File: config.mk
export PLATFORM = ihp-sg13g2
export DESIGN_NAME = maze_grid_tracker
export DESIGN_NICKNAME = d
export VERILOG_FILES = /design/src/rtl/maze_pkg.sv /design/src/rtl/maze_cell_ram.sv /design/src/rtl/maze_grid_tracker.sv
export SDC_FILE = /design/constraint.sdc
export NUM_CORES = 1
export LEC_CHECK = 0
export BUFFER_PORTS_ARGS = -buffer_cell sg13g2_buf_2
export CORE_UTILIZATION = 58
export CTS_CLUSTER_DIAMETER = 50
export DETAILED_ROUTE_END_ITERATION = 10
export PLACE_DENSITY = 0.8
export SLEW_MARGIN = 10
export SYNTH_ARGS = -nofsm -noshare
export SYNTH_HDL_FRONTEND = slang
export SYNTH_SLANG_ARGS = --single-unit
File: constraint.sdc
create_clock -name CLOCK -period 4.58 [get_ports CLOCK]
set_input_delay 0.687 -clock CLOCK [delete_from_list [all_inputs] [get_ports CLOCK]]
set_output_delay 0.687 -clock CLOCK [all_outputs]
set_load 0.03 [all_outputs]
File: src/rtl/maze_pkg.sv
// Shared types, colour constants and helpers for the maze grid tracker.
// Optional treasure storage is enabled by defining GRID_TREASURE_EN.
package maze_pkg;

    typedef enum logic [1:0] {
        CELL_UNVISITED = 2'd0,
        CELL_VISITED   = 2'd1,
        CELL_CURRENT   = 2'd2,
        CELL_RESERVED  = 2'd3
    } cell_state_t;

    typedef enum logic [1:0] {
        TRS_NONE = 2'd0,
        TRS_7K   = 2'd1,
        TRS_12K  = 2'd2,
        TRS_17K  = 2'd3
    } treasure_t;

    typedef enum logic [1:0] {
        ST_SWEEP  = 2'd0,
        ST_IDLE   = 2'd1,
        ST_UPDATE = 2'd2
    } fsm_state_t;

    // RGB332 palette
    localparam logic [7:0] RGB_BLACK  = 8'h00;
    localparam logic [7:0] RGB_BLUE   = 8'h03;
    localparam logic [7:0] RGB_GREEN  = 8'h1C;
    localparam logic [7:0] RGB_RED    = 8'hE0;
    localparam logic [7:0] RGB_PURPLE = 8'b101_000_11;
    localparam logic [7:0] RGB_YELLOW = 8'b111_111_00;
    localparam logic [7:0] RGB_WHITE  = 8'hFF;

    // Index width that stays at least one bit for single-entry ranges
    function automatic int unsigned idx_width(input int unsigned n);
        return (n > 1) ? $clog2(n) : 1;
    endfunction

    // Display colour of a cell; a nonzero treasure code overrides the state colour
    function automatic logic [7:0] cell_colour(input logic [1:0] state, input logic [1:0] trs);
        logic [7:0] c;
        case (state)
            CELL_UNVISITED: c = RGB_BLACK;
            CELL_VISITED:   c = RGB_BLUE;
            CELL_CURRENT:   c = RGB_GREEN;
            default:        c = RGB_RED;
        endcase
        case (trs)
            TRS_7K:  c = RGB_PURPLE;
            TRS_12K: c = RGB_YELLOW;
            TRS_17K: c = RGB_WHITE;
            default: ;
        endcase
        return c;
    endfunction

endpackage

File: src/rtl/maze_cell_ram.sv
// 1-write/1-read synchronous cell store; a same-cycle read of a written cell
// returns the old contents. Treasure plane exists only with GRID_TREASURE_EN.
module maze_cell_ram #(
    parameter int unsigned DEPTH = 20,
    parameter int unsigned AW    = 5
) (
    input  logic          clk_i,
    input  logic          wr_en_i,
    input  logic [AW-1:0] wr_addr_i,
    input  logic [1:0]    wr_state_i,
`ifdef GRID_TREASURE_EN
    input  logic          trs_wr_en_i,
    input  logic [1:0]    wr_trs_i,
    output logic [1:0]    rd_trs_o,
`endif
    input  logic [AW-1:0] rd_addr_i,
    output logic [1:0]    rd_state_o
);

    logic [1:0] state_mem [DEPTH];
    logic [1:0] rd_state_q;

    // Cell-state plane: write port plus registered read port
    always_ff @(posedge clk_i) begin
        if (wr_en_i) begin
            state_mem[wr_addr_i] <= wr_state_i;
        end
        rd_state_q <= state_mem[rd_addr_i];
    end

    assign rd_state_o = rd_state_q;

`ifdef GRID_TREASURE_EN
    logic [1:0] trs_mem [DEPTH];
    logic [1:0] rd_trs_q;

    // Treasure plane, written independently of the state plane
    always_ff @(posedge clk_i) begin
        if (trs_wr_en_i) begin
            trs_mem[wr_addr_i] <= wr_trs_i;
        end
        rd_trs_q <= trs_mem[rd_addr_i];
    end

    assign rd_trs_o = rd_trs_q;
`endif

endmodule

File: src/rtl/maze_grid_tracker.sv
// Maze-state tracker: packet-driven cell updates, clear sweep and a 2-stage
// VGA pixel-to-colour pipeline. Define GRID_TREASURE_EN for treasure storage.
module maze_grid_tracker
    import maze_pkg::*;
#(
    parameter int unsigned ROWS    = 4,
    parameter int unsigned COLS    = 5,
    parameter int unsigned CELL_PX = 50,
    parameter int unsigned RW      = idx_width(ROWS),
    parameter int unsigned CW      = idx_width(COLS)
) (
    input  logic                             CLOCK,
    input  logic                             RESET_N,
    input  logic                             CLEAR,
    input  logic                             PKT_VALID,
    output logic                             PKT_READY,
    input  logic [RW-1:0]                    PKT_ROW,
    input  logic [CW-1:0]                    PKT_COL,
`ifdef GRID_TREASURE_EN
    input  logic [1:0]                       PKT_TREASURE,
`endif
    output logic                             PKT_ERR,
    input  logic [9:0]                       PIXEL_X,
    input  logic [9:0]                       PIXEL_Y,
    output logic [7:0]                       PIXEL_COLOR,
    output logic                             CUR_VALID,
    output logic [RW-1:0]                    CUR_ROW,
    output logic [CW-1:0]                    CUR_COL,
    output logic [$clog2(ROWS*COLS+1)-1:0]   VISITED_COUNT,
    output logic                             DONE
);

    localparam int unsigned NCELLS = ROWS * COLS;
    localparam int unsigned AW     = idx_width(NCELLS);
    localparam int unsigned CNT_W  = $clog2(NCELLS + 1);
    localparam int unsigned GRID_W = COLS * CELL_PX;
    localparam int unsigned GRID_H = ROWS * CELL_PX;

    function automatic logic [AW-1:0] cell_idx(input logic [RW-1:0] r, input logic [CW-1:0] c);
        return AW'(32'(r) * COLS + 32'(c));
    endfunction

    fsm_state_t        state_q, state_d;
    logic              upd_phase_q, upd_phase_d;
    logic [AW-1:0]     sweep_idx_q, sweep_idx_d;

    logic [RW-1:0]     new_row_q, new_row_d;
    logic [CW-1:0]     new_col_q, new_col_d;
    logic              cur_valid_q, cur_valid_d;
    logic [RW-1:0]     cur_row_q, cur_row_d;
    logic [CW-1:0]     cur_col_q, cur_col_d;
    logic [CNT_W-1:0]  count_q, count_d;
    logic [NCELLS-1:0] occupied_q, occupied_d;
    logic              pkt_ready_q, pkt_ready_d;
    logic              pkt_err_q, pkt_err_d;
    logic              done_q, done_d;

    logic              accept_c;
    logic              in_range_c;
    logic [AW-1:0]     new_idx_c;
    logic [AW-1:0]     cur_idx_c;

    logic              ram_we_c;
    logic [AW-1:0]     ram_waddr_c;
    logic [1:0]        ram_wstate_c;
    logic [1:0]        rd_state;
    logic [1:0]        rd_trs_c;

    logic [CW-1:0]     px_col_c;
    logic [RW-1:0]     px_row_c;
    logic              px_in_c;
    logic              in_grid_q;
    logic [7:0]        pixel_color_q;

`ifdef GRID_TREASURE_EN
    logic [1:0]        new_trs_q, new_trs_d;
    logic              ram_trs_we_c;
    logic [1:0]        ram_wtrs_c;
    logic [1:0]        rd_trs;
`endif

    // Handshake qualification and cell addresses
    always_comb begin
        accept_c   = PKT_VALID && pkt_ready_q && !CLEAR;
        in_range_c = (32'(PKT_ROW) < ROWS) && (32'(PKT_COL) < COLS);
        new_idx_c  = cell_idx(new_row_q, new_col_q);
        cur_idx_c  = cell_idx(cur_row_q, cur_col_q);
    end

    // FSM state register
    always_ff @(posedge CLOCK or negedge RESET_N) begin
        if (!RESET_N) begin
            state_q     <= ST_SWEEP;
            upd_phase_q <= 1'b0;
            sweep_idx_q <= '0;
        end else begin
            state_q     <= state_d;
            upd_phase_q <= upd_phase_d;
            sweep_idx_q <= sweep_idx_d;
        end
    end

    // FSM next state; CLEAR restarts the sweep from any state
    always_comb begin
        state_d     = state_q;
        upd_phase_d = upd_phase_q;
        sweep_idx_d = sweep_idx_q;
        if (CLEAR) begin
            state_d     = ST_SWEEP;
            upd_phase_d = 1'b0;
            sweep_idx_d = '0;
        end else begin
            case (state_q)
                ST_SWEEP: begin
                    if (sweep_idx_q == AW'(NCELLS - 1)) begin
                        state_d     = ST_IDLE;
                        sweep_idx_d = '0;
                    end else begin
                        sweep_idx_d = sweep_idx_q + AW'(1);
                    end
                end
                ST_IDLE: begin
                    if (accept_c && in_range_c) begin
                        state_d     = ST_UPDATE;
                        upd_phase_d = 1'b0;
                    end
                end
                ST_UPDATE: begin
                    if (!upd_phase_q) begin
                        upd_phase_d = 1'b1;
                    end else begin
                        state_d     = ST_IDLE;
                        upd_phase_d = 1'b0;
                    end
                end
                default: begin
                    state_d     = ST_SWEEP;
                    sweep_idx_d = '0;
                end
            endcase
        end
    end

    // FSM outputs: store writes and next values of the tracked position/count
    always_comb begin
        ram_we_c     = 1'b0;
        ram_waddr_c  = '0;
        ram_wstate_c = CELL_UNVISITED;
`ifdef GRID_TREASURE_EN
        ram_trs_we_c = 1'b0;
        ram_wtrs_c   = TRS_NONE;
        new_trs_d    = new_trs_q;
`endif
        new_row_d    = new_row_q;
        new_col_d    = new_col_q;
        cur_valid_d  = cur_valid_q;
        cur_row_d    = cur_row_q;
        cur_col_d    = cur_col_q;
        count_d      = count_q;
        occupied_d   = occupied_q;
        pkt_err_d    = 1'b0;
        pkt_ready_d  = (state_d == ST_IDLE);

        if (CLEAR) begin
            cur_valid_d = 1'b0;
            cur_row_d   = '0;
            cur_col_d   = '0;
            count_d     = '0;
            occupied_d  = '0;
        end else begin
            case (state_q)
                ST_SWEEP: begin
                    ram_we_c     = 1'b1;
                    ram_waddr_c  = sweep_idx_q;
                    ram_wstate_c = CELL_UNVISITED;
`ifdef GRID_TREASURE_EN
                    ram_trs_we_c = 1'b1;
                    ram_wtrs_c   = TRS_NONE;
`endif
                end
                ST_IDLE: begin
                    if (accept_c) begin
                        if (in_range_c) begin
                            new_row_d = PKT_ROW;
                            new_col_d = PKT_COL;
`ifdef GRID_TREASURE_EN
                            new_trs_d = PKT_TREASURE;
`endif
                        end else begin
                            pkt_err_d = 1'b1;
                        end
                    end
                end
                ST_UPDATE: begin
                    if (!upd_phase_q) begin
                        ram_we_c     = cur_valid_q;
                        ram_waddr_c  = cur_idx_c;
                        ram_wstate_c = CELL_VISITED;
                    end else begin
                        ram_we_c     = 1'b1;
                        ram_waddr_c  = new_idx_c;
                        ram_wstate_c = CELL_CURRENT;
`ifdef GRID_TREASURE_EN
                        ram_trs_we_c = (new_trs_q != TRS_NONE);
                        ram_wtrs_c   = new_trs_q;
`endif
                        cur_valid_d  = 1'b1;
                        cur_row_d    = new_row_q;
                        cur_col_d    = new_col_q;
                        if (!occupied_q[new_idx_c]) begin
                            count_d                = count_q + CNT_W'(1);
                            occupied_d[new_idx_c]  = 1'b1;
                        end
                    end
                end
                default: ;
            endcase
        end
        done_d = (count_d == CNT_W'(NCELLS));
    end

    // Datapath registers
    always_ff @(posedge CLOCK or negedge RESET_N) begin
        if (!RESET_N) begin
            new_row_q   <= '0;
            new_col_q   <= '0;
`ifdef GRID_TREASURE_EN
            new_trs_q   <= '0;
`endif
            cur_valid_q <= 1'b0;
            cur_row_q   <= '0;
            cur_col_q   <= '0;
            count_q     <= '0;
            occupied_q  <= '0;
            pkt_ready_q <= 1'b0;
            pkt_err_q   <= 1'b0;
            done_q      <= 1'b0;
        end else begin
            new_row_q   <= new_row_d;
            new_col_q   <= new_col_d;
`ifdef GRID_TREASURE_EN
            new_trs_q   <= new_trs_d;
`endif
            cur_valid_q <= cur_valid_d;
            cur_row_q   <= cur_row_d;
            cur_col_q   <= cur_col_d;
            count_q     <= count_d;
            occupied_q  <= occupied_d;
            pkt_ready_q <= pkt_ready_d;
            pkt_err_q   <= pkt_err_d;
            done_q      <= done_d;
        end
    end

    // Pixel to cell mapping by threshold comparison
    always_comb begin
        px_col_c = '0;
        px_row_c = '0;
        for (int unsigned k = 1; k < COLS; k++) begin
            if (32'(PIXEL_X) >= k * CELL_PX) px_col_c = CW'(k);
        end
        for (int unsigned k = 1; k < ROWS; k++) begin
            if (32'(PIXEL_Y) >= k * CELL_PX) px_row_c = RW'(k);
        end
        px_in_c = (32'(PIXEL_X) < GRID_W) && (32'(PIXEL_Y) < GRID_H);
    end

    maze_cell_ram #(
        .DEPTH (NCELLS),
        .AW    (AW)
    ) u_ram (
        .clk_i       (CLOCK),
        .wr_en_i     (ram_we_c),
        .wr_addr_i   (ram_waddr_c),
        .wr_state_i  (ram_wstate_c),
`ifdef GRID_TREASURE_EN
        .trs_wr_en_i (ram_trs_we_c),
        .wr_trs_i    (ram_wtrs_c),
        .rd_trs_o    (rd_trs),
`endif
        .rd_addr_i   (cell_idx(px_row_c, px_col_c)),
        .rd_state_o  (rd_state)
    );

`ifdef GRID_TREASURE_EN
    assign rd_trs_c = rd_trs;
`else
    assign rd_trs_c = TRS_NONE;
`endif

    // Stage 1 (store read + in-grid flag), stage 2 (colour)
    always_ff @(posedge CLOCK or negedge RESET_N) begin
        if (!RESET_N) begin
            in_grid_q     <= 1'b0;
            pixel_color_q <= RGB_BLACK;
        end else begin
            in_grid_q     <= px_in_c;
            pixel_color_q <= in_grid_q ? cell_colour(rd_state, rd_trs_c) : RGB_BLACK;
        end
    end

    assign PKT_READY     = pkt_ready_q;
    assign PKT_ERR       = pkt_err_q;
    assign PIXEL_COLOR   = pixel_color_q;
    assign CUR_VALID     = cur_valid_q;
    assign CUR_ROW       = cur_row_q;
    assign CUR_COL       = cur_col_q;
    assign VISITED_COUNT = count_q;
    assign DONE          = done_q;

endmodule
# --- Yosys cells after proc, flatten, opt, wreduce, memory -nomap -nowiden ---
# Memories as Yosys holds them, arrays and structs flattened. A register that Yosys moved wholly into a read port is not among the register bits.
# Index checks and enable logic that the tools add are counted.
word_totals:
  wordCells: 120
  ram_bits: 40
  input_bits: 29
  memories: 1
  register_bits: 56
  output_inout_bits: 22
memory_table:
  columns: ["name", "words", "width", "rd", "rd_ports_with_merged_regs", "wr", "line", "text"]
  rows:
  - ["u_ram.state_mem", 20, 2, 1, 1, 1, "maze_cell_ram.sv:20", "logic [1:0] state_mem [DEPTH];"]
op_classes:
  order_cmp: 12
  eq_ne: 10
  mul: 3
  n_addsub: 5
  n_bitwise: 2
  n_reduce_logical: 16
  n_mux: 56
ops:
  columns: ["cell", "n"]
  rows:
  - ["20-bit two-way mux", 4]
  - ["5-bit two-way mux", 8]
  - ["10-bit by 8-bit greater-or-equal comparator with 1-bit output, second input constant", 3]
  - ["2-bit two-way mux", 12]
  - ["8-bit one-hot mux with 3 select lines", 1]
  - ["10-bit by 6-bit greater-or-equal comparator with 1-bit output, second input constant", 2]
  - ["10-bit by 7-bit greater-or-equal comparator with 1-bit output, second input constant", 2]
  - ["10-bit by 8-bit less-than comparator with 1-bit output, second input constant", 2]
  - ["20-bit OR", 1]
  - ["5-bit one-hot mux with 2 select lines", 2]
  - ["3-bit two-way mux", 6]
  - ["1-bit two-way mux", 17]
  - ["5-bit by 3-bit adder with 5-bit output", 3]
  - ["2-bit by 3-bit multiplier with 5-bit output, second input constant", 3]
  - ["5-bit by 1-bit adder with 5-bit output, second input constant", 2]
  - ["5-bit equality test, second input constant", 2]
  - ["8-bit two-way mux", 1]
  - ["2-bit by 1-bit equality test with 1-bit output, second input constant", 3]
  - ["5-bit by 6-bit less-than comparator with 1-bit output, second input constant", 1]
  - ["2-bit one-hot mux with 3 select lines", 1]
  - ["1-bit binary-select mux with 5-bit select", 1]
  - ["1-bit demux with 5-bit select", 1]
  - ["5-bit by 1-bit greater-or-equal comparator with 1-bit output, second input constant", 1]
  - ["1-bit logical AND", 5]
  - ["15 further kinds", 20]

# --- Longest topological paths before layout ---
# Gate-level depths: netlist of the first run.
depth:
  ltp_word: 11
  ltp_mapped: 13
  mapped_depth_nobuf: 9

# --- Hierarchy ---
# Synthesis of the first run repeated with hierarchy kept, for this count alone.
hier_totals:
  cells_unflattened: 579
  area_unflattened_um2: 9962.4
modules_own_cells:
  columns: ["module", "area_per_inst_um2", "cells_each", "seq_area_each_um2", "n_inst"]
  rows:
  - ["maze_grid_tracker", 6239.3, 444, 2449.4, 1]
  - ["maze_cell_ram", 3723.1, 135, 2057.5, 1]

# --- Worst setup path after synthesis of the first run ---
# No wires, ideal clock.
synth_timing:
  path_type: "input to register"
  start: "input port PIXEL_X[7]"
  end: "register u_ram.rd_state_q[0] (netlist: u_ram.rd_state_o[0]), read port of u_ram.state_mem"
  n_path_buf: 2
  required_time_ns: 4.458
  path_slack_ns: 2.542
  stages: 11
  setup_time_ns: 0.122
  arrival_ns: 1.916
  path_cell_list: "nor4_1 -> o21ai_1 -> buf_1 -> a21oi_1 -> nor2b_1 -> a21oi_1 -> buf_2 -> mux4_1 -> or2_1 -> o21ai_1 -> nor3_1"
synth_via:
  elab_chain_len: 6
  elab_cells_between_ends: 9
  cone_classes: "1 x add/sub; 4 x order compare; 4 x mux"
synth_rtl:
  columns: ["item", "line", "text"]
  rows:
  - ["start, declared", "maze_grid_tracker.sv:23", "input logic [9:0] PIXEL_X,"]
  - ["10-bit by 6-bit greater-or-equal comparator with 1-bit output", "maze_grid_tracker.sv:260", "if (32'(PIXEL_X) >= k * CELL_PX) px_col_c = CW'(k);"]
  - ["1-bit two-way mux", "maze_grid_tracker.sv:260", null]
  - ["3-bit two-way mux (2 in series)", "maze_grid_tracker.sv:260", null]
  - ["3-bit two-way mux (*)", "maze_grid_tracker.sv:260", null]
  - ["5-bit by 3-bit adder with 5-bit output (*)", "maze_grid_tracker.sv:40", "return AW'(32'(r) * COLS + 32'(c));"]
  - ["end, declared", "maze_cell_ram.sv:21", "logic [1:0] rd_state_q;"]
# Every way passes the cells marked *; elsewhere a longest branch is shown, timed or not.
# A chain may end at the register's enable or synchronous reset.

# --- Worst setup path in the final report of the first run ---
layout_timing:
  start: "input port PIXEL_Y[3]"
  end: "register u_ram.rd_state_q[0] (netlist: u_ram.rd_state_o[0]), read port of u_ram.state_mem"
layout_via:
  elab_chain_len: 6
  elab_cells_between_ends: 8
  cone_classes: "1 x add/sub; 1 x mul; 3 x order compare; 3 x mux"
layout_rtl:
  columns: ["item", "line", "text"]
  rows:
  - ["start, declared", "maze_grid_tracker.sv:24", "input logic [9:0] PIXEL_Y,"]
  - ["10-bit by 6-bit greater-or-equal comparator with 1-bit output", "maze_grid_tracker.sv:263", "if (32'(PIXEL_Y) >= k * CELL_PX) px_row_c = RW'(k);"]
  - ["1-bit two-way mux", "maze_grid_tracker.sv:263", null]
  - ["2-bit two-way mux", "maze_grid_tracker.sv:263", null]
  - ["2-bit two-way mux (*)", "maze_grid_tracker.sv:263", null]
  - ["2-bit by 3-bit multiplier with 5-bit output (*)", "maze_grid_tracker.sv:40", null]
  - ["5-bit by 3-bit adder with 5-bit output (*)", "maze_grid_tracker.sv:40", null]
# Marks and branches as above.

==> summary.md, run 1 <==
| Metric | Value |
|---|---|
| Die Span Y | `166 microns` |
| Max-fanout violation count | `1` |
| Resized cells post-CTS | `0` |
| DR pass1 iterations | `4` |
| Hold WC Path Type | `reg -> reg` |
| Clk_skew | `0.00766 ns` |
| N_diodes | `0` |
| Yosys reg bits | `92` |
| Pins Over Slew Limit | `0` |
| Finish-stage setup viols | `0` |
| Slew headroom | `72.6%` |
| Outcome | `finished, violations left` |
| Placed wire-length estimate | `13.5 mm` |
| CTS clk-pin slew, worst paths | `0.04 ns` |
| Pwr dens | `156 mW/mm^2` |
| Clk sinks | `92` |
| WL per Instance | `24.2 microns` |
| DRC errors left | `0` |
| Tap cells | `0` |
| Fin worst setup slack | `1.93 ns` |
| Post-layout nets | `743` |
| Post-Route WL | `17.3 mm` |
| CTS tree | `built` |
| Setup crit end kind | `flip-flop` |
| Antenna violations before repair | `0` |
| Final Util | `65.0%` |
| Port Buf Inserts | `48` |
| MaxCap Viol Count | `0` |
| Crit path time final | `2.65 ns` |
| Number of hold violations in the final report | `0` |
| Grt total ovfl | `0` |
| Row count | `34` |
| Syn Inst Count | `614` |
| Pleak | `425 nW` |
| Ratio of cells with drive above 1 in the final layout | `9.36%` |
| Starting DRT DRC Count | `247` |
| I/O Pins | `51` |
| Synthesized cell area | `0.00994 sq mm` |
| Vias in the first global route | `4552` |
| Violated checks | `max-fanout violations` |
| # Post-CTS Setup Buffers | `0` |
| GR Util All Layers | `8.73%` |
| Via count | `4549` |
| Core area | `0.0168 sq mm` |
| Critical Path RT | `4.77 ns` |
| Clk Latency, worst-skew pair | `0.34 ns` |
| Setup slack after placement | `1.65 ns` |
| Top FF cell, synth | `dfrbpq_1` |
| Final Cell Area | `0.0109 sq mm` |
| First-pass GRT wire length | `28.4 mm` |
| Largest net degree at the start of global routing | `17` |
| VDD IR-drop max | `3790 uV` |
| Worst-path fanout max | `8` |
| Sum Neg Setup Slack | `0 ns` |
| Clk buf depth | `2` |
| Routability congestion estimate | `0.537` |
| Sequential-to-total area share from yosys stat | `45.4%` |
| Area Growth Syn to Fin | `9.80%` |
| Clk root buf | `buf_4` |
| Worst-Margin Slew | `0.686 ns` |
| RSZ-0062 raised after global routing | `false` |
| CP Class | `in -> reg` |
| Worst path arrival time | `2.84 ns` |
| FMAX | `377 MHz` |
| # H-tree levels | `4` |
| CP startpoint kind | `input port` |
| # hold bufs at CTS | `0` |
| Vias per cell | `6.35` |
| Tcrit/Tclk final | `57.9%` |
| Mean Syn Cell Area | `16.2 sq um` |
| CTS buffer count | `17` |
| Synth Warn # | `1` |
| Initial Util | `59.2%` |
| Post-placement cell area | `0.0105 sq mm` |
| Die area | `0.0275 sq mm` |
| Unique cell type count in the Yosys netlist | `33` |
| Die Span X | `166 microns` |
| Detail Route Antenna Nets | `0` |
[placed cells by master, fill, tap and decap left out, types with 2 or more instances in the layout]
master | netlist | final
a21o_1 | 11 | 11
a21oi_1 | 53 | 53
a221oi_1 | 12 | 12
a22oi_1 | 6 | 6
and2_1 | 13 | 13
and3_1 | 5 | 5
and4_1 | 2 | 2
buf_1 | 36 | 42
buf_2 | 6 | 48
buf_8 | 5 | 16
dfrbpq_1 | 92 | 92
inv_1 | 35 | 39
mux2_1 | 61 | 61
mux4_1 | 4 | 4
nand2_1 | 44 | 44
nand2b_1 | 19 | 19
nand3_1 | 15 | 15
nand3b_1 | 6 | 6
nand4_1 | 7 | 7
nor2_1 | 46 | 46
nor2b_1 | 20 | 20
nor3_1 | 28 | 28
nor4_1 | 4 | 4
o21ai_1 | 49 | 49
or2_1 | 10 | 10
or3_1 | 5 | 5
tiehi | 1 | 42
xnor2_1 | 9 | 9
xor2_1 | 4 | 4
[final timing paths]
check | endpoint | start | slack [ns] | depth (start not counted)
max | u_ram.rd_state_o[0]$_DFF_P_ | PIXEL_Y[3] | 1.93 | 11
min | PIXEL_COLOR[4]$_DFF_PN0_ | u_ram.rd_state_o[0]$_DFF_P_ | 0.26 | 1
max reg2reg | VISITED_COUNT[4]$_DFF_PN0_ | new_row_q[0]$_DFFE_PN0P_ | 2.15 | 12
min reg2reg | PIXEL_COLOR[4]$_DFF_PN0_ | u_ram.rd_state_o[0]$_DFF_P_ | 0.26 | 1
max in group asynchronous | PKT_ERR$_DFF_PN0_ | RESET_N | 3.22 | 4
min in group asynchronous | DONE$_DFF_PN0_ | RESET_N | 0.59 | 1
[per-layer routing]
| metal | vias to the layer above | GRT usage [%] | wire [microns] |
|---|---|---|---|
| Metal5 | - | 0 | 0 |
| Metal4 | 0 | 0.246 | 615 |
| Metal3 | 124 | 12.8 | 7460 |
| Metal2 | 2066 | 23.1 | 9260 |
| Metal1 | 2359 | - | - |
[kinds of logic after synthesis]
family,after synthesis,synth area share (%)
multiplexers,65,12.7
AND/OR/NAND/NOR,226,20.0
AO/OA/AOI/OAI,132,13.3
flip-flops,92,45.4
XOR/XNOR,13,1.90
buffers and inverters,85,6.72
other,1,0.0730
[report_power, final]
part / internal (mW) / switching (mW)
clock: 0.266 / 0.198
sequential: 1.09 / 0.00608
combinational: 0.0526 / 0.0824
[stage by stage]
stage                     total power [mW]  instances  hold WS [ns]
after floorplan                       1.21        655         0.239
after global placement                1.24        695         0.254
after detailed placement              1.24        695         0.257
after CTS                             1.71        716         0.264
after global routing                  1.75        716         0.278
final                                 1.70        716         0.264
[cell type report]
type	instances	area, sq um
Clock buffer	17	392
Clock inverter	4	21.8
Fill cell	823	5870
Inverter	35	191
Multi-Input combinational cell	436	4760
Sequential cell	92	4510
Tie cell	42	305
Timing Repair Buffer	90	740
[registers in the layout, summed over array words and instances, names as in the netlist]
register / count
CUR_COL: 3
CUR_ROW: 2
CUR_VALID: 1
DONE: 1
PIXEL_COLOR: 3
PKT_ERR: 1
VISITED_COUNT: 5
in_grid_q: 1
new_col_q: 3
new_row_q: 2
occupied_q: 20
state_q: 2
sweep_idx_q: 5
u_ram.rd_state_o: 2
u_ram.state_mem: 40
upd_phase_q: 1
[critical path, cell delays in order]
cell	delay (ns)
buf_2	0.08
nor3_1	0.06
nand2b_1	0.11
a221oi_1	0.51
buf_1	0.23
nor2b_1	0.25
a21oi_1	0.29
mux4_1	0.30
or2_1	0.09
o21ai_1	0.07
nor3_1	0.16
[Yosys cell counts (6+ instances only)]
| library cell | count | area, sq um |
|---|---|---|
| dfrbpq_1 | 92 | 4510 |
| mux2_1 | 61 | 1110 |
| a21oi_1 | 53 | 481 |
| o21ai_1 | 49 | 445 |
| nor2_1 | 46 | 334 |
| nand2_1 | 44 | 319 |
| buf_1 | 36 | 261 |
| inv_1 | 35 | 191 |
| nor3_1 | 28 | 254 |
| nor2b_1 | 20 | 181 |
| nand2b_1 | 19 | 172 |
| nand3_1 | 15 | 136 |
| and2_1 | 13 | 118 |
| a221oi_1 | 12 | 174 |
| a21o_1 | 11 | 140 |
| or2_1 | 10 | 90.7 |
| xnor2_1 | 9 | 131 |
| nand4_1 | 7 | 76.2 |
| a22oi_1 | 6 | 65.1 |
| buf_2 | 6 | 54.4 |
| nand3b_1 | 6 | 76.2 |
(Power assumes the default switching activity.)
==> run 2: changes to the inputs <==
==> constraint.sdc (replaced) <==
create_clock -name CLOCK -period 2.6 [get_ports CLOCK]
set_input_delay 0.39 -clock CLOCK [delete_from_list [all_inputs] [get_ports CLOCK]]
set_output_delay 0.39 -clock CLOCK [all_outputs]
set_load 0.03 [all_outputs]
==> run 2 against run 1 <==
Compared with the run above:
- the run still ends with max-fanout violations unresolved
- sequential cell count did not move
- cell count rose by 1.1%
- cell area rose by 0.57%
- sequential power rose by 76%
- sequential share of layout area fell by 0.23 points
- register-to-register slack got worse by 1.9 ns
- hold slack got worse by 0.044 ns
- clock-buffer cell count did not move
- non-clock buffer count rose by 8
- critical path depth rose by 1
- worst setup slack got worse by 1.7 ns
- critical path type is now reg -> reg
- highest routed layer unchanged
==> summary.md, run 2 (synthesized netlist as in run 1, its figures left out) <==
| Metric | Value |
|---|---|
| Crit path time final | `2.34 ns` |
| Violated checks | `max-fanout violations (unchanged)` |
| Max-fanout violation count | `1 (unchanged)` |
| Largest register FFs | `40 (unchanged)` |
| Worst r2r path cells | `12 (unchanged)` |
| Core area | `0.0168 sq mm (unchanged)` |
| Clk sinks | `92 (unchanged)` |
| CTS clk-pin slew, worst paths | `0.04 ns (about the same)` |
| Tcrit/Tclk final | `90.2%` |
| Die Span X | `166 microns (unchanged)` |
| CTS tree | `built (unchanged)` |
| Placed insts | `703 (was 695)` |
| Critical Path RT | `2.81 ns (was 4.77 ns)` |
| Final Power | `3.00 mW (was 1.70 mW)` |
| Comb power frac | `8.0% (was 7.9%)` |
| Worst path arrival time | `2.55 ns (was 2.84 ns)` |
| # Post-CTS Setup Buffers | `0 (unchanged)` |
| RR Endpoint | `DONE$_DFF_PN0_ (was VISITED_COUNT[4]$_DFF_PN0_)` |
| Worst-path fanout max | `8 (unchanged)` |
| Worst setup path endpoint | `DONE$_DFF_PN0_ (was u_ram.rd_state_o[0]$_DFF_P_)` |
| DRC errors left | `0 (unchanged)` |
| Outcome | `finished, violations left (unchanged)` |
| Sum Neg Setup Slack | `0 ns (unchanged)` |
| Post-Route WL | `17.8 mm (was 17.3 mm)` |
| Reg with most FFs | `u_ram.state_mem (unchanged)` |
| Post-placement cell area | `0.0106 sq mm (was 0.0105 sq mm)` |
| CTS buffer count | `17 (unchanged)` |
| GR Util All Layers | `8.82% (was 8.73%)` |
| Most common cell after layout, fill and taps aside | `dfrbpq_1 (unchanged)` |
| Die Span Y | `166 microns (unchanged)` |
| Switch share | `17.1% (was 16.9%)` |
| Layout fillers | `848 (was 823)` |
| CP startpoint kind | `flip-flop (was input port)` |
| Post-layout nets | `751 (was 743)` |
| Final Cell Area | `0.0110 sq mm (was 0.0109 sq mm)` |
| Final Util | `65.4% (was 65.0%)` |
| Clk Latency, worst-skew pair | `0.34 ns (about the same)` |
| Vias in the first global route | `4630 (was 4552)` |
| MaxCap Viol Count | `0 (unchanged)` |
| Via count | `4598 (was 4549)` |
| Antenna violations before repair | `0 (unchanged)` |
| Sequential fraction of design power | `64.5% (was 64.7%)` |
| Row count | `34 (unchanged)` |
| Clk_skew | `0.00570 ns (was 0.00766 ns)` |
| Ratio of cells with drive above 1 in the final layout | `9.53% (was 9.36%)` |
| Port Buf Inserts | `48 (unchanged)` |
| VDD IR-drop max | `2400 uV (was 3790 uV)` |
| Int Pwr | `2.49 mW (was 1.41 mW)` |
| Routability congestion estimate | `0.542 (was 0.537)` |
| First-pass GRT wire length | `28.9 mm (was 28.4 mm)` |
| Pleak | `415 nW (was 425 nW)` |
| Number of hold violations in the final report | `0 (unchanged)` |
| Critical Path Source | `new_col_q[1]$_DFFE_PN0P_ (was PIXEL_Y[3])` |
| Setup crit end kind | `flip-flop (unchanged)` |
| Reg2Reg Setup Slack | `0.26 ns (was 2.15 ns)` |
| Slew headroom | `83.5% (was 72.6%)` |
| Clock group share of total power | `27.5% (was 27.4%)` |
| Worst-Margin Slew | `0.413 ns (was 0.686 ns)` |
| Largest net degree at the start of global routing | `17 (unchanged)` |
| RSZ-0062 raised after global routing | `false (unchanged)` |
| Most frequent cells in the layout | `dfrbpq_1 (92), mux2_1 (61), a21oi_1 (53) (unchanged)` |
| Starting DRT DRC Count | `319 (was 247)` |
| Resized cells post-CTS | `0 (unchanged)` |
| Grt total ovfl | `0 (unchanged)` |
| Clk buf depth | `2 (unchanged)` |
| # hold bufs at CTS | `0 (unchanged)` |
| # H-tree levels | `4 (unchanged)` |
| Vias per cell | `6.35 (about the same)` |
| Placed wire-length estimate | `13.8 mm (was 13.5 mm)` |
| Detail Route Antenna Nets | `0 (unchanged)` |
| Non-filler instance count after layout | `724 (was 716)` |
| I/O Pins | `51 (unchanged)` |
| Tap cells | `0 (unchanged)` |
| Area Growth Syn to Fin | `10.4% (was 9.80%)` |
| FMAX | `427 MHz` |
| Top flop regs | `u_ram.state_mem: 40 flops, occupied_q: 20 flops (unchanged)` |
| WL per Instance | `24.6 microns (was 24.2 microns)` |
| RR Startpoint | `new_col_q[1]$_DFFE_PN0P_ (was new_row_q[0]$_DFFE_PN0P_)` |
| Pwr dens | `274 mW/mm^2 (was 156 mW/mm^2)` |
| Hold WC Path Type | `in -> reg (was reg -> reg)` |
| Finish-stage setup viols | `0 (unchanged)` |
| Die area | `0.0275 sq mm (unchanged)` |
| Pins Over Slew Limit | `0 (unchanged)` |
| DR pass1 iterations | `4 (unchanged)` |
| N_diodes | `0 (unchanged)` |
| Net Switching | `515 uW (was 287 uW)` |
| Initial Util | `59.2% (unchanged)` |
| CP Class | `reg -> reg (was in -> reg)` |
| Clk root buf | `buf_4 (unchanged)` |
run 2: changes by cell type in the layout (fill, tap and decap cells not counted), sizes merged:
cell	delta
buf	+8
run 2: worst max-delay path, stage by stage, from the launching register on:
cell and delay (ns):
dfrbpq_1 0.26, xnor2_1 0.26, buf_1 0.21, buf_1 0.18, mux2_1 0.20, a221oi_1 0.14
mux2_1 0.13, a221oi_1 0.10, o21ai_1 0.23, buf_1 0.22, buf_1 0.12, nand3_1 0.08
a21oi_1 0.09
run 2: worst min path at each step:
stage                                      from                         end  slack [ns]  cells after the start
floorplan           u_ram.rd_state_o[0]$_DFF_P_    PIXEL_COLOR[4]$_DFF_PN0_        0.24                      1
global placement    u_ram.rd_state_o[0]$_DFF_P_    PIXEL_COLOR[4]$_DFF_PN0_        0.25                      1
detailed placement  u_ram.rd_state_o[0]$_DFF_P_    PIXEL_COLOR[4]$_DFF_PN0_        0.26                      1
CTS                                       CLEAR  sweep_idx_q[1]$_DFFE_PN0P_        0.21                      2
global route                              CLEAR  sweep_idx_q[1]$_DFFE_PN0P_        0.21                      2
finish                                    CLEAR  sweep_idx_q[1]$_DFFE_PN0P_        0.22                      2
run 2: per-stage QoR:
stage / setup slack, ns / hold WS, ns
global route: 0.0556 / 0.213
finish: 0.255 / 0.220
global placement: 0.353 / 0.249
CTS: 0.273 / 0.212
floorplan: 0.859 / 0.239
detailed placement: 0.300 / 0.257
run 2: power by group through the flow:
| stage | Clock, mW | Combinational, mW | Sequential, mW |
|---|---|---|---|
| after floorplan | 0 | 0.184 | 1.95 |
| after global placement | 0 | 0.227 | 1.96 |
| after detailed placement | 0 | 0.234 | 1.96 |
| after CTS | 0.841 | 0.236 | 1.94 |
| after global routing | 0.900 | 0.266 | 1.94 |
| final | 0.826 | 0.242 | 1.94 |
run 2: routing by layer:
layer,wire length (microns),part of all wire [%],global-route usage [%]
Metal5,0,0,0
Metal4,680,3.8,0.214
Metal3,7630,43,13.0
Metal2,9480,53,23.3
run 2: cell type report:
cell class | count | area (sq um) | area share, %
clock inverter | 4 | 21.8 | 0.198
multi-input combinational | 436 | 4760 | 43.3
tie | 42 | 305 | 2.78
sequential | 92 | 4510 | 41.1
timing repair buffer | 98 | 802 | 7.31
clock buffer | 17 | 392 | 3.57
inverter | 35 | 191 | 1.74
